--- config.mk ---
export PLATFORM = ihp-sg13g2
export DESIGN_NAME = rom_stream_reader_flat
export DESIGN_NICKNAME = d
export VERILOG_FILES = /design/src/rtl/rom_stream_pkg.sv /design/src/rtl/rom_stream_reader_if.sv /design/src/rtl/rom_stream_outreg.sv /design/src/rtl/rom_stream_reader.sv /design/src/flat_wrapper.sv
export SDC_FILE = /design/constraint.sdc
export NUM_CORES = 1
export LEC_CHECK = 0
export BUFFER_PORTS_ARGS = -buffer_cell sg13g2_buf_2
export CAP_MARGIN = 5
export CORE_MARGIN = 24
export CORE_UTILIZATION = 40
export DETAILED_ROUTE_END_ITERATION = 10
export PLACE_DENSITY_LB_ADDON = 0.3
export SYNTH_ARGS = -nofsm -noshare
export SYNTH_HDL_FRONTEND = slang
export SYNTH_SLANG_ARGS = --single-unit
--- constraint.sdc ---
create_clock -name i_clk -period 3.3 [get_ports i_clk]
set_input_delay 0.825 -clock i_clk [delete_from_list [all_inputs] [get_ports i_clk]]
set_output_delay 0.825 -clock i_clk [all_outputs]
set_load 0.05 [all_outputs]
--- src/rtl/rom_stream_pkg.sv ---
// Shared types and width helpers for the ROM stream reader.
package rom_stream_pkg;

    typedef enum logic [1:0] {
        IDLE  = 2'd0,
        RUN   = 2'd1,
        DRAIN = 2'd2
    } state_t;

    function automatic int unsigned addr_w(input int unsigned size);
        return (size > 1) ? $clog2(size) : 1;
    endfunction

    // One extra bit so a full-table length (LEN == SIZE) is representable.
    function automatic int unsigned len_w(input int unsigned size);
        return $clog2(size) + 1;
    endfunction

endpackage

--- src/rtl/rom_stream_reader_if.sv ---
// Valid/ready word stream with start/end-of-message markers.
interface rom_stream_reader_if #(
    parameter int unsigned WIDTH = 8
);
    logic [WIDTH-1:0] data;
    logic             valid;
    logic             ready;
    logic             som;
    logic             eom;

    modport master (output data, output valid, output som, output eom, input ready);
    modport slave  (input data, input valid, input som, input eom, output ready);
endinterface

--- src/rtl/rom_stream_outreg.sv ---
// Output holding register: data plus SOM/EOM, loads whenever empty or draining.
module rom_stream_outreg #(
    parameter int unsigned WIDTH = 8
) (
    input  logic             i_clk,
    input  logic             i_rst,
    input  logic             i_load,
    input  logic [WIDTH-1:0] i_data,
    input  logic             i_som,
    input  logic             i_eom,
    input  logic             i_ready,
    output logic [WIDTH-1:0] o_data,
    output logic             o_valid,
    output logic             o_som,
    output logic             o_eom,
    output logic             o_load_en
);

    logic [WIDTH+1:0] r_word;
    logic             r_valid;
    logic             w_load_en;

    assign w_load_en = !r_valid || i_ready;

    always_ff @(posedge i_clk) begin
        if (i_rst) begin
            r_word  <= '0;
            r_valid <= 1'b0;
        end else if (w_load_en) begin
            r_valid <= i_load;
            if (i_load) begin
                r_word <= {i_som, i_eom, i_data};
            end
        end
    end

    assign {o_som, o_eom, o_data} = r_word;
    assign o_valid   = r_valid;
    assign o_load_en = w_load_en;

endmodule

--- src/rtl/rom_stream_reader.sv ---
// Plays LEN consecutive ROM words from BASE onto a valid/ready stream.
// Optional block looping is enabled by defining ROM_STREAM_LOOP_EN (adds i_loop).
module rom_stream_reader
    import rom_stream_pkg::*;
#(
    parameter  int unsigned WIDTH = 8,
    parameter  int unsigned SIZE  = 256,
    localparam int unsigned AW    = addr_w(SIZE),
    localparam int unsigned LW    = len_w(SIZE)
) (
    input  logic                        i_clk,
    input  logic                        i_rst,
    input  logic                        i_start,
    input  logic [AW-1:0]               i_base,
    input  logic [LW-1:0]               i_len,
    input  logic                        i_stop,
`ifdef ROM_STREAM_LOOP_EN
    input  logic                        i_loop,
`endif
    output logic                        o_busy,
    output logic                        o_done,
    output logic [AW-1:0]               o_rom_addr,
    input  logic [WIDTH-1:0]            i_rom_do,
    rom_stream_reader_if.master         o_stream
);

    state_t           r_state;
    logic [AW-1:0]    r_addr;
    logic [AW-1:0]    r_base;
    logic [LW-1:0]    r_rem;
    logic [LW-1:0]    r_len;
    logic             r_first;
    logic             r_loop;
    logic             r_done;

    logic             w_loop_in;
    logic             w_load_en;
    logic             w_load;
    logic             w_last;
    logic             w_valid;
    logic             w_ready;
    logic [WIDTH-1:0] w_data;
    logic             w_som;
    logic             w_eom;

`ifdef ROM_STREAM_LOOP_EN
    assign w_loop_in = i_loop;
`else
    assign w_loop_in = 1'b0;
`endif

    assign w_ready = o_stream.ready;
    assign w_last  = (r_rem == LW'(1));
    assign w_load  = (r_state == RUN) && !i_stop && w_load_en;

    rom_stream_outreg #(
        .WIDTH (WIDTH)
    ) u_outreg (
        .i_clk     (i_clk),
        .i_rst     (i_rst),
        .i_load    (w_load),
        .i_data    (i_rom_do),
        .i_som     (r_first),
        .i_eom     (w_last && !r_loop),
        .i_ready   (w_ready),
        .o_data    (w_data),
        .o_valid   (w_valid),
        .o_som     (w_som),
        .o_eom     (w_eom),
        .o_load_en (w_load_en)
    );

    always_ff @(posedge i_clk) begin
        if (i_rst) begin
            r_state <= IDLE;
            r_addr  <= '0;
            r_base  <= '0;
            r_rem   <= '0;
            r_len   <= '0;
            r_first <= 1'b0;
            r_loop  <= 1'b0;
            r_done  <= 1'b0;
        end else begin
            r_done <= 1'b0;
            case (r_state)
                IDLE: begin
                    if (i_start && (i_len != '0)) begin
                        r_addr  <= i_base;
                        r_base  <= i_base;
                        r_rem   <= i_len;
                        r_len   <= i_len;
                        r_first <= 1'b1;
                        r_loop  <= w_loop_in;
                        r_state <= RUN;
                    end
                end
                RUN: begin
                    if (i_stop) begin
                        r_state <= DRAIN;
                    end else if (w_load_en) begin
                        // Looping rewinds to the captured block with no gap cycle.
                        if (w_last && r_loop) begin
                            r_addr  <= r_base;
                            r_rem   <= r_len;
                            r_first <= 1'b1;
                        end else begin
                            r_addr  <= r_addr + AW'(1);
                            r_rem   <= r_rem - LW'(1);
                            r_first <= 1'b0;
                            if (w_last) begin
                                r_state <= DRAIN;
                            end
                        end
                    end
                end
                DRAIN: begin
                    if (!w_valid || w_ready) begin
                        r_done  <= 1'b1;
                        r_state <= IDLE;
                    end
                end
                default: r_state <= IDLE;
            endcase
        end
    end

    assign o_busy         = (r_state != IDLE);
    assign o_done         = r_done;
    assign o_rom_addr     = r_addr;
    assign o_stream.data  = w_data;
    assign o_stream.valid = w_valid;
    assign o_stream.som   = w_som;
    assign o_stream.eom   = w_eom;

endmodule
--- src/flat_wrapper.sv ---
// flat-port wrapper written by rule: the top's interface ports become plain ports
module rom_stream_reader_flat import rom_stream_pkg::*;
#(
    parameter  int unsigned WIDTH = 8,
    parameter  int unsigned SIZE  = 256,
    localparam int unsigned AW    = addr_w(SIZE),
    localparam int unsigned LW    = len_w(SIZE)
)
  (i_clk, i_rst, i_start, i_base, i_len, i_stop, o_busy, o_done, o_rom_addr, i_rom_do, o_stream_data, o_stream_valid, o_stream_som, o_stream_eom, o_stream_ready);
  rom_stream_reader_if #(.WIDTH(WIDTH)) o_stream_i ();
  input  logic i_clk;
  input  logic i_rst;
  input  logic i_start;
  input  logic [AW-1:0] i_base;
  input  logic [LW-1:0] i_len;
  input  logic i_stop;
  output logic o_busy;
  output logic o_done;
  output logic [AW-1:0] o_rom_addr;
  input  logic [WIDTH-1:0] i_rom_do;
  output wire logic [$bits(o_stream_i.data)-1:0] o_stream_data;
  output wire logic [$bits(o_stream_i.valid)-1:0] o_stream_valid;
  output wire logic [$bits(o_stream_i.som)-1:0] o_stream_som;
  output wire logic [$bits(o_stream_i.eom)-1:0] o_stream_eom;
  input wire logic [$bits(o_stream_i.ready)-1:0] o_stream_ready;
  assign o_stream_data = o_stream_i.data;
  assign o_stream_valid = o_stream_i.valid;
  assign o_stream_som = o_stream_i.som;
  assign o_stream_eom = o_stream_i.eom;
  assign o_stream_i.ready = o_stream_ready;
  rom_stream_reader #(.WIDTH(WIDTH), .SIZE(SIZE)) u_core (.i_clk(i_clk), .i_rst(i_rst), .i_start(i_start), .i_base(i_base), .i_len(i_len), .i_stop(i_stop), .o_busy(o_busy), .o_done(o_done), .o_rom_addr(o_rom_addr), .i_rom_do(i_rom_do), .o_stream(o_stream_i));
endmodule
==> run summary, run 1 <==
The run finished with clean final reports. At the pin with the least slew margin, the transition time is 0.312 ns. For this design, the CTS-stage hold fixing added 0 buffers. Counting I/O delays and the setup requirement, the final critical path takes 1.81 ns.

The run gives 0 as the number of routed nets with antenna violations. The start-to-end type of the worst setup path is in -> reg. The aggregate global-route resource usage is 0.0507.

The biggest cell delay along the critical path was 0.18 ns. At the later pin of the worst-skew pair, clock insertion delay measures 0.22 ns. Post-synthesis instance area: 3170 sq um. Along the worst path, the maximum fanout reaches 8.

Summing all multi-input logic gate instances after layout gives 1460 sq um. On the critical path, the stage with the largest delay is an instance of sg13g2_a21oi_2. Setup repair after global routing left no endpoint under its margin. The run gives 93 as the count of routing violations after the opening detailed-route iteration. The final antenna diode count came out at 0. At the end of routability-driven placement, the weighted congestion stood at 0.506. The die is 137 microns tall.

During placement, the flow inserted port buffers numbering 50. At the worst endpoint, the arrival time is 1.92 ns. The tools report the hold path startpoint as u_core.u_outreg.r_word[5].

For the detailed-router iteration count before antenna repair, the log shows 4. Share of the clock period used by the worst path after layout: 0.550. The worst path meets setup with 1.49 ns of slack.

The logs give 0 for the initial antenna violation count and 0 for the number of max-fanout violations in the final report. The number of well taps came out at 0. Worst clock skew: 0.00393 ns. Using the TritonRoute via totals, the vias-per-cell ratio works out to 5.40.

Together, buffers and inverters on the worst path number 3. Timing analysis after detailed placement gives a worst setup slack of 1.26 ns. Based on the critical path, the design can be clocked at up to 551 MHz. Static power due to leakage: 223 nW.

In this run the critical register-to-register path is captured at u_core.o_rom_addr[0]. The detailed-route DRC error count was 0; the number of distinct library cell variants in the gate-level netlist after synthesis was 28. Clock root buffer: sg13g2_buf_4. Overall power consumption after layout is estimated at 901 uW.

The run gives 51 as the number of primary I/O pins. The logs give 3.40 ns for the required arrival time at the worst endpoint and 0.494 for the post-synthesis sequential area ratio. Ratio of cells with drive above 1 in the final layout: 0.201. Hold timing on the final database bottoms out at a slack of 0.299 ns.

For the max-cap check violation count, the log shows 0. Once the clock tree was built, the setup fixing pass inserted 0 buffers. For this block, the routed nets add up to 6970 microns of wire. The core occupancy in the finished layout is 0.541. The global routing stage identified its most utilized layer as Metal2.

The first global-routing pass estimated 10600 microns of wire. The Metal4 track utilization from global routing is 0. Setup total negative slack on the finished layout was measured at 0 ns. The worst slew margin relative to its limit is 0.876, and the clock transition at the registers of the reported paths is 0.04 ns.

TritonCTS built the clock tree. The number of buffers inserted during clock tree synthesis was 9; the length in cells of the worst reg-to-reg path was 7. The total area inside the core boundary comes to 7380 sq um.

The cell depth of the worst min-delay path was 2; the number of slew-limit violations in the final report was 0. The critical path goes through buf_2 > nor4_1 > nand3_1 > a21oi_2 > buf_1 > buf_1 > or3_1 > a21oi_1. The min-delay analysis places its worst path in the category reg -> reg.

The total congestion overflow after global routing was 0; the post-DP HPWL was 5580 microns. In this run, post-CTS repair resized a total of 0 instances. From left edge to right edge, the die measures 137 microns. The global routing usage on Metal2 was 0.124; the Metal3 routing resource usage after global routing was 0.0834. The wire length per cell after detailed routing was 22.9 microns; the number of global-route vias before repair was 1628. After detailed placement, the design holds a cell count of 295. Number of failing hold endpoints at the final stage: 0. The tools report the worst voltage drop across the vdd grid as 1670 uV. The logs give 1 for the yosys synthesis warning count and 3990 sq um for the final design instance area without fill. Across all layers, the routed design uses 1641 vias. Setup violations remaining at the end of the flow were counted as 0.

Across the whole layout, storage elements account for 1570 sq um. The number of nets at the end of the flow was 336. The register bit count reported by yosys works out to 32. Relative to the synthesized area, the layout overhead comes to 25.9%. The tools report the initial cell density of the core as 0.429.

By instance count, the cell type seen most on the critical path is sg13g2_buf_1. The count of fill cells added during filler insertion was 454; the slack of the worst reg-to-reg path was 1.74 ns. After floorplanning, the core was divided into 22 placement rows. Power per standard cell area: 226 nW/um^2. The filler-free cell count of the finished design came out at 304.

STA classifies the critical path endpoint as a flip-flop. The placed instance area was 3860 sq um. The maximum clock insertion buffer count is 2. Hold-critical path endpoint: u_core.u_outreg.r_word[5].

The die covers 18800 sq um. The kind of cell with the highest combined delay along the critical path is simple AND/OR/NAND/NOR gates. In the layout the commonest cells are sg13g2_buf_2 (50), sg13g2_a21oi_1 (37), sg13g2_dfrbpq_1 (32), sg13g2_tiehi (32), sg13g2_nand2_1 (26). The leading cell type in the layout, fill and taps excluded was sg13g2_buf_2. The clock drives 32 sinks. The synthesized netlist cell count was 211.

CTS built an H-tree with a depth of 3. The origin of the critical flop-to-flop path was u_core.r_state[1]. The critical path launch point is i_len[4].

Entering global routing, the biggest net connects 9 pins. The mean post-synth cell area was 15.0 sq um. The worst setup path is launched from a primary input.
==> power breakdown <==
| part | total, mW | switching [mW] | internal [mW] |
|---|---|---|---|
| registers | 0.572 | 0.0143 | 0.557 |
| clock network | 0.191 | 0.0914 | 0.0995 |
| logic | 0.139 | 0.0867 | 0.0519 |
| total | 0.901 | 0.192 | 0.709 |
==> cells by family (layout without fill, tap and decap cells) <==
logic type	after synthesis	after routing	share of synthesized area
compound gates	68	68	0.206
buf+inv	20	82	0.0446
flops	32	32	0.494
mux	2	2	0.0114
other cells	1	32	0.00229
simple gates	88	88	0.241
==> synth_stat cells <==
cell type | count | area [sq um]
sg13g2_a21oi_1 | 37 | 336
sg13g2_dfrbpq_1 | 32 | 1570
sg13g2_nand2_1 | 26 | 189
sg13g2_o21ai_1 | 19 | 172
sg13g2_nor2_1 | 15 | 109
sg13g2_nand2b_1 | 11 | 99.8
sg13g2_buf_1 | 9 | 65.3
sg13g2_or2_1 | 9 | 81.6
sg13g2_inv_1 | 8 | 43.5
sg13g2_a22oi_1 | 6 | 65.1
sg13g2_nor3_1 | 5 | 45.4
sg13g2_nor4_1 | 5 | 54.4
sg13g2_a21o_1 | 4 | 50.8
sg13g2_nor2b_1 | 4 | 36.3
sg13g2_and2_1 | 3 | 27.2
sg13g2_nand3_1 | 3 | 27.2
sg13g2_buf_2 | 2 | 18.1
sg13g2_mux2_1 | 2 | 36.3
sg13g2_or4_1 | 2 | 29.0
sg13g2_a21oi_2 | 1 | 14.5
sg13g2_a221oi_1 | 1 | 14.5
sg13g2_and4_1 | 1 | 14.5
sg13g2_buf_4 | 1 | 14.5
sg13g2_nand3b_1 | 1 | 12.7
sg13g2_nand4_1 | 1 | 10.9
sg13g2_nor3_2 | 1 | 16.3
sg13g2_or3_1 | 1 | 12.7
sg13g2_tiehi | 1 | 7.26
==> how the worst max path moves through the flow <==
stage / cells past startpoint / slack (ns) / end
floorplan: 6 / 1.62 / u_core.o_rom_addr[1]
global placement: 8 / 1.30 / u_core.o_rom_addr[0]
detailed placement: 8 / 1.26 / u_core.o_rom_addr[3]
CTS: 8 / 1.49 / u_core.o_rom_addr[3]
global route: 8 / 1.35 / u_core.o_rom_addr[1]
finish: 8 / 1.49 / u_core.o_rom_addr[0]
==> metal layers <==
metal / up-vias / wire (microns)
Metal1: 910 / -
Metal5: - / 0
Metal4: 0 / 119
Metal2: 702 / 3720
Metal3: 29 / 3130
==> cell type report <==
type	instances	share of cell area
flip-flops and latches	32	0.393
multi-input cells	158	0.365
repair buffers	65	0.141
tie cells	32	0.0582
clock buffers	9	0.0327
inverters	8	0.0109
==> worst min-delay path, delay by kind of cell (launching register included) <==
family / cells / cell delay (ns)
AO/OA/AOI/OAI: 1 / 0.05
flip-flops: 1 / 0.18
AND/OR/NAND/NOR: 1 / 0.03
==> flip-flops by register name, indices dropped and copies added (netlist names) <==
register / cells
u_core.u_outreg.r_word: 10
u_core.r_state: 2
u_core.u_outreg.o_valid: 1
u_core.r_rem: 9
u_core.r_first: 1
u_core.o_done: 1
u_core.o_rom_addr: 8
Note: power is estimated with default switching activity, not from simulation.
==> run 2, diff against run 1 <==
==> constraint.sdc (replaced) <==
create_clock -name i_clk -period 1.8 [get_ports i_clk]
set_input_delay 0.45 -clock i_clk [delete_from_list [all_inputs] [get_ports i_clk]]
set_output_delay 0.45 -clock i_clk [all_outputs]
set_load 0.05 [all_outputs]
==> run 2 against run 1 <==
  * Die area did not move
  * Flip-flop and latch count did not move
  * Core utilization rose by 0.32 points
  * Clock power rose by 81%
  * Clock skew rose by 0.0026 ns
  * Via count rose by 0.98%
  * Worst setup slack got worse by 0.97 ns
  * Sequential power rose by 84%
  * Critical endpoint is now u_core.o_rom_addr[7]
  * Highest routed layer unchanged
==> run summary, run 2 (synthesis results as in run 1) <==
The number of max-fanout violations in the final report was 0 (unchanged). The tools report the hold slack as 0.292 ns (was 0.299 ns). The required arrival time at the worst endpoint is 1.88 ns (was 3.40 ns).

The tools report the max-cap check violation count as 0 (unchanged). The number of global-route vias before repair was 1699 (was 1628); the wire length per cell after detailed routing was 22.6 microns (was 22.9 microns). The post-CTS setup buffer count is 0 (unchanged). The maximum clock insertion buffer count came out at 2 (unchanged). The worst endpoint data arrival time was 1.37 ns (was 1.92 ns); the largest net degree at the start of global routing was 9 (unchanged).

The filler-free cell count of the finished design was 307 (was 304); the number of endpoints failing setup at the final stage was 0 (unchanged). For the number of primary I/O pins, the log shows 51 (unchanged). The actual slew at the worst max-slew pin works out to 0.345 ns (was 0.312 ns). Derived from the worst setup path, the maximum achievable clock frequency is 776 MHz.

The kind of end point of the critical path was a flip-flop (unchanged). Worst voltage drop across the vdd grid: 4140 uV (was 1670 uV). Flip-flop count of the largest register, all copies and words added: 10 (unchanged). The via density per instance was 5.40 (about the same).

The routed design could run at a clock period as short as 1.29 ns. The class of the tightest hold or removal check is reg -> reg (unchanged). Post-place setup slack: 0.301 ns (was 1.26 ns).

The power per standard cell area was 412 nW/um^2 (was 226 nW/um^2). The register with the highest flop count is u_core.u_outreg.r_word (unchanged). The final-layout setup total negative slack is 0 ns (unchanged). The share of the clock period used by the worst path after layout works out to 0.716. The clock root buffer is sg13g2_buf_4 (unchanged). The largest driver fanout on the critical path came out at 8 (unchanged). The tools report the cell row count as 22 (unchanged). The total congestion overflow after global routing is 0 (unchanged).

The tools report the initial cell density of the core as 0.429 (unchanged). Setup repair after global routing left no endpoint under its margin. The number of well taps was 0 (unchanged); the core occupancy in the finished layout was 0.544 (was 0.541). The final wirelength is 6940 microns (was 6970 microns), and the final antenna diode count is 0 (unchanged). The nature of the critical path startpoint is a primary input (unchanged). The detailed-route DRC error count came out at 0 (unchanged). The post-DP HPWL was 5600 microns (was 5580 microns); the aggregate global-route resource usage was 0.0509 (was 0.0507). The number of port buffers was 50 (unchanged); the ratio of cells with drive above 1 in the final layout was 0.202 (was 0.201). Overall die height: 137 microns (unchanged). The initial antenna violation count came out at 0 (unchanged).

The run gives 0.862 (was 0.876) as the worst slew margin relative to its limit. The run gives 32 (unchanged) as the total clock sinks. The placed instance count is 298 (was 295).

The latest clock arrival within the worst-skew pair was 0.22 ns (about the same); the number of cells upsized or downsized after cts was 0 (unchanged). Commonest non-fill, non-tap cells in the layout: sg13g2_buf_2 (51), sg13g2_a21oi_1 (37), sg13g2_dfrbpq_1 (32), sg13g2_tiehi (32), sg13g2_nand2_1 (26) (was sg13g2_buf_2 (50), sg13g2_a21oi_1 (37), sg13g2_dfrbpq_1 (32), sg13g2_tiehi (32), sg13g2_nand2_1 (26)). For the global-route wire length before repair, the log shows 10700 microns (was 10600 microns). TritonCTS built the clock tree. The start-to-end type of the worst setup path is in -> reg (unchanged). The leading cell type in the layout, fill and taps excluded is sg13g2_buf_2 (unchanged).

The run gives 339 (was 336) as the number of nets at the end of the flow. The number of buffers inserted during clock tree synthesis came out at 9 (unchanged). The run gives 0.00653 ns (was 0.00393 ns) as the worst clock skew. The tools report the number of hold-repair buffers added at the cts stage as 0 (unchanged). The tools report the number of routed nets with antenna violations as 0 (unchanged). The detailed-router iteration count before antenna repair is 4 (unchanged), and the worst path setup slack after routing is 0.512 ns (was 1.49 ns).

The count of routing violations after the opening detailed-route iteration is 89 (was 93). The biggest cell delay along the critical path works out to 0.19 ns (was 0.18 ns). Slowest library cell on the worst path: sg13g2_buf_1 (was sg13g2_a21oi_2).

Ordered cell list for the critical path: buf_2 > nor4_1 > nand3_1 > a21oi_2 > buf_1 > nor3_1 > a221oi_1 (was buf_2 > nor4_1 > nand3_1 > a21oi_2 > buf_1 > buf_1 > or3_1 > a21oi_1). Placer's final routability congestion estimate: 0.510 (was 0.506). The core region area was 7380 sq um (unchanged); the static power due to leakage was 221 nW (was 223 nW). Number of failing hold endpoints at the final stage: 0 (unchanged). The run gives 0 (unchanged) as the number of slew-limit violations in the final report. Overall via count from detail_route: 1657 (was 1641).

The tools report the CTS H-tree depth as 3 (unchanged). The clock transition at the registers of the reported paths was 0.04 ns (about the same). The floorplan die width was 137 microns (unchanged); the relative area change from synthesis to final layout was 26.6% (was 25.9%). The flow ran to the end, and the final reports show no timing, DRC or antenna violations. For the area of the die, the log shows 18800 sq um (unchanged).
==> run 2: cell types whose count changed in the layout (fill, tap and decap cells not counted), sizes merged <==
cell	delta
buf	+3
==> run 2: final timing paths <==
path                      from                        end  slack (ns)  cells past startpoint
min             u_core.r_first  u_core.u_outreg.r_word[9]        0.29                      2
max                   i_len[4]       u_core.o_rom_addr[7]        0.51                      7
min reg2reg     u_core.r_first  u_core.u_outreg.r_word[9]        0.29                      2
max reg2reg  u_core.r_state[1]  u_core.u_outreg.r_word[8]        0.58                      6
==> run 2: area by class of cell <==
type | count | area (sq um)
Fill cell | 455 | 3370
Sequential cell | 32 | 1570
Timing Repair Buffer | 68 | 586
Clock buffer | 9 | 131
Inverter | 8 | 43.5
Tie cell | 32 | 232
Multi-Input combinational cell | 158 | 1460
==> run 2: metal layers <==
metal | track usage | vias to the layer above | wire [microns]
Metal1 | - | 918 | -
Metal2 | 0.121 | 712 | 3610
Metal3 | 0.0867 | 27 | 3200
Metal4 | 0 | 0 | 127
Metal5 | 0 | - | 0
==> run 2: through the flow <==
step           total power, mW  instance area, sq um
2_1_floorplan             1.23                  3400
3_3_place_gp              1.31                  3880
3_5_place_dp              1.32                  3880
4_1_cts                   1.66                  4020
5_1_grt                   1.73                  4020
6_report                  1.65                  4020
==> run 2: power by group <==
| part | total [mW] | internal, mW | switching, mW |
|---|---|---|---|
| Sequential | 1.05 | 1.02 | 0.0259 |
| Combinational | 0.260 | 0.0969 | 0.163 |
| Clock | 0.345 | 0.182 | 0.163 |
==> run 2: critical path, delay by kind of cell <==
kind / cells / cell delay [ns]
buffers and inverters: 2 / 0.25
and+or+nand+nor: 3 / 0.38
AOI/OAI and AO/OA: 2 / 0.28
==> run 3, diff against run 2 <==
==> constraint.sdc (replaced) <==
create_clock -name i_clk -period 1.2 [get_ports i_clk]
set_input_delay 0.3 -clock i_clk [delete_from_list [all_inputs] [get_ports i_clk]]
set_output_delay 0.3 -clock i_clk [all_outputs]
set_load 0.05 [all_outputs]
==> run 3 against run 2 <==
  * Die area did not move
  * Register-to-register slack got worse by 0.50 ns
  * Combinational power rose by 60%
  * First-iteration DRC count fell by 37%
  * Clock skew fell by 0.0013 ns
  * Critical endpoint is now u_core.r_rem[6]
  * Core utilization rose by 3.0 points
  * Sequential power rose by 50%
  * Via count rose by 7.5%
  * Clock-buffer cell count rose by 7
  * Clock power rose by 75%
==> run summary, run 3 (synthesis results as in run 1) <==
The maximum frequency from static timing analysis is 896 MHz. The tools report the critical path launch point as u_core.r_rem[0] (was i_len[4]). The final-layout setup total negative slack came out at 0 ns (unchanged). The run gives 448 (was 455) as the count of fill cells added during filler insertion. The tools report the worst clock skew as 0.00521 ns (was 0.00653 ns). The count of routing violations after the opening detailed-route iteration is 56 (was 89). The hold path startpoint was i_rom_do[3] (was u_core.r_first). The static power due to leakage was 210 nW (was 221 nW); the initial antenna violation count was 0 (unchanged). The largest driver fanout on the critical path is 7 (was 8), and the CTS H-tree depth is 3 (unchanged).

Number of well taps: 0 (unchanged). For the sum of Metal3 wire segment lengths after detailed routing, the log shows 3190 microns (was 3200 microns). The run gives 9 (unchanged) as the largest net degree at the start of global routing.

Setup repair after global routing left no endpoint under its margin. The post-DP HPWL is 5850 microns (was 5600 microns). The overall via count from detail_route came out at 1781 (was 1657). The final antenna diode count came out at 0 (unchanged). The run gives 0 (unchanged) as the number of endpoints failing setup at the final stage.

Hold-critical path endpoint: u_core.u_outreg.r_word[3] (was u_core.u_outreg.r_word[9]). The slack of the worst reg-to-reg path is 0.08 ns (was 0.58 ns), and the worst voltage drop across the vdd grid is 3740 uV (was 4140 uV). The tools report the origin of the critical flop-to-flop path as u_core.r_rem[0] (was u_core.r_state[1]). The flip-flop count of the largest register, all copies and words added is 10 (unchanged). The run gives 0 (unchanged) as the number of slew-limit violations in the final report. The nature of the critical path startpoint is a flip-flop (was a primary input). The floorplan die width is 137 microns (unchanged), and the minimum clock period after layout is 1.12 ns. The number of cells upsized or downsized after cts was 0 (unchanged). Leading cell type in the layout, fill and taps excluded: sg13g2_buf_2 (unchanged). The relative area change from synthesis to final layout is 33.7% (was 26.6%).

TritonCTS built the clock tree. The cell depth of the worst min-delay path was 3 (was 2). The detailed-router iteration count before antenna repair was 4 (unchanged); the area of the die was 18800 sq um (unchanged). For the number of global-route vias before repair, the log shows 1780 (was 1699). The number of buffers inserted during clock tree synthesis is 9 (unchanged). Clock transition at the registers of the reported paths: 0.04 ns (about the same).

The ratio of cells with drive above 1 in the final layout was 0.226 (was 0.202). Worst slew margin relative to its limit: 0.916 (was 0.862). The number of port buffers works out to 50 (unchanged).

Class of the tightest hold or removal check: in -> reg (was reg -> reg). The overall die height works out to 137 microns (unchanged). Start-to-end type of the worst setup path: reg -> reg (was in -> reg). The number of failing hold endpoints at the final stage came out at 0 (unchanged).

The flow ran to the end, and the final reports show no timing, DRC or antenna violations. The placed instance count is 316 (was 298). The global-route wire length before repair is 11100 microns (was 10700 microns). The via density per instance came out at 5.36 (was 5.40). The latest clock arrival within the worst-skew pair is 0.22 ns (about the same). The clock root buffer is sg13g2_buf_4 (unchanged). The run gives 0.0522 (was 0.0509) as the aggregate global-route resource usage.

The number of hold-repair buffers added at the cts stage was 0 (unchanged); the filler-free cell count of the finished design was 332 (was 307). Initial cell density of the core: 0.429 (unchanged). The core region area was 7380 sq um (unchanged). The endpoint of the worst-slack reg-to-reg timing path is u_core.r_rem[6] (was u_core.u_outreg.r_word[8]). The core occupancy in the finished layout is 0.574 (was 0.544). The amount of wire on Metal4 after detailed routing is 143 microns (was 127 microns). The total congestion overflow after global routing is 0 (unchanged). The placer's final routability congestion estimate is 0.496 (was 0.510), and the cell row count is 22 (unchanged). The number of nets at the end of the flow is 357 (was 339).

Commonest non-fill, non-tap cells in the layout: sg13g2_buf_2 (57), sg13g2_a21oi_1 (37), sg13g2_buf_1 (35), sg13g2_tiehi (32), sg13g2_dfrbpq_1 (29) (was sg13g2_buf_2 (51), sg13g2_a21oi_1 (37), sg13g2_dfrbpq_1 (32), sg13g2_tiehi (32), sg13g2_nand2_1 (26)). The actual slew at the worst max-slew pin was 0.210 ns (was 0.345 ns); the length in cells of the worst reg-to-reg path was 5 (was 6). The tools report the total power as 2.59 mW (was 1.65 mW). The post-CTS setup buffer count is 0 (unchanged). The max-cap check violation count was 0 (unchanged). The run gives 3880 microns (was 3610 microns) as the Metal2 wire length. The total clock sinks was 32 (unchanged).

The power per standard cell area came out at 611 nW/um^2 (was 412 nW/um^2). Kind of end point of the critical path: a flip-flop (unchanged). For the maximum clock insertion buffer count, the log shows 2 (unchanged).

Required arrival time at the worst endpoint: 1.29 ns (was 1.88 ns). The detailed-route DRC error count was 0 (unchanged). The wire length per cell after detailed routing was 21.7 microns (was 22.6 microns); the number of routed nets with antenna violations was 0 (unchanged). Number of max-fanout violations in the final report: 0 (unchanged). The run gives 7210 microns (was 6940 microns) as the final wirelength. The number of primary I/O pins came out at 51 (unchanged). The tools report the worst endpoint data arrival time as 1.21 ns (was 1.37 ns). The register with the highest flop count is u_core.u_outreg.r_word (unchanged). The share of the clock period used by the worst path after layout works out to 0.930.
run 3: changes by cell type in the layout (fill, tap and decap cells not counted), moves of 3 or more:
cell	change
sg13g2_buf_1	+18
sg13g2_buf_2	+6
sg13g2_dfrbpq_1	-3
sg13g2_dfrbpq_2	+3
run 3: metrics by stage:
step                area, sq um  hold slack [ns]  setup WS, ns
global route               4240            0.226       0.00730
CTS                        4220            0.241        0.0567
detailed placement         4040            0.287       -0.0552
floorplan                  3400            0.273        0.0190
finish                     4240            0.251        0.0840
global placement           4040            0.283       -0.0149
run 3: layout make-up:
cell class | instances | area, sq um | area share
flip-flops and latches | 32 | 1570 | 0.371
multi-input cells | 158 | 1480 | 0.348
repair buffers | 86 | 735 | 0.173
tie cells | 32 | 232 | 0.0548
clock buffers | 16 | 181 | 0.0428
inverters | 8 | 43.5 | 0.0103
run 3: worst max-delay path by stage:
| stage | end | slack, ns | cells after the start |
|---|---|---|---|
| finish | u_core.r_rem[6] | 0.08 | 5 |
| global route | u_core.r_rem[6] | 0.007 | 5 |
| CTS | u_core.r_state[1] | 0.06 | 5 |
| detailed placement | u_core.r_rem[7] | -0.06 | 7 |
| global placement | u_core.o_rom_addr[7] | -0.01 | 7 |
| floorplan | u_core.o_rom_addr[7] | 0.02 | 5 |
run 3: power breakdown:
part,internal (mW),switching (mW)
combinational,0.163,0.253
sequential,1.53,0.0382
clock,0.339,0.264
run 3: routing by layer:
| layer | up-vias | part of all wire | GRT usage |
|---|---|---|---|
| Metal1 | 964 | - | - |
| Metal2 | 789 | 0.54 | 0.126 |
| Metal3 | 28 | 0.44 | 0.0859 |
| Metal4 | 0 | 0.020 | 0.00142 |
| Metal5 | - | 0 | 0 |
run 3: critical path, stage by stage (launching register included):
cell	delay, ns
sg13g2_dfrbpq_1	0.23
sg13g2_or4_1	0.28
sg13g2_nor4_1	0.19
sg13g2_a22oi_1	0.10
sg13g2_or2_1	0.12
sg13g2_a21oi_1	0.07
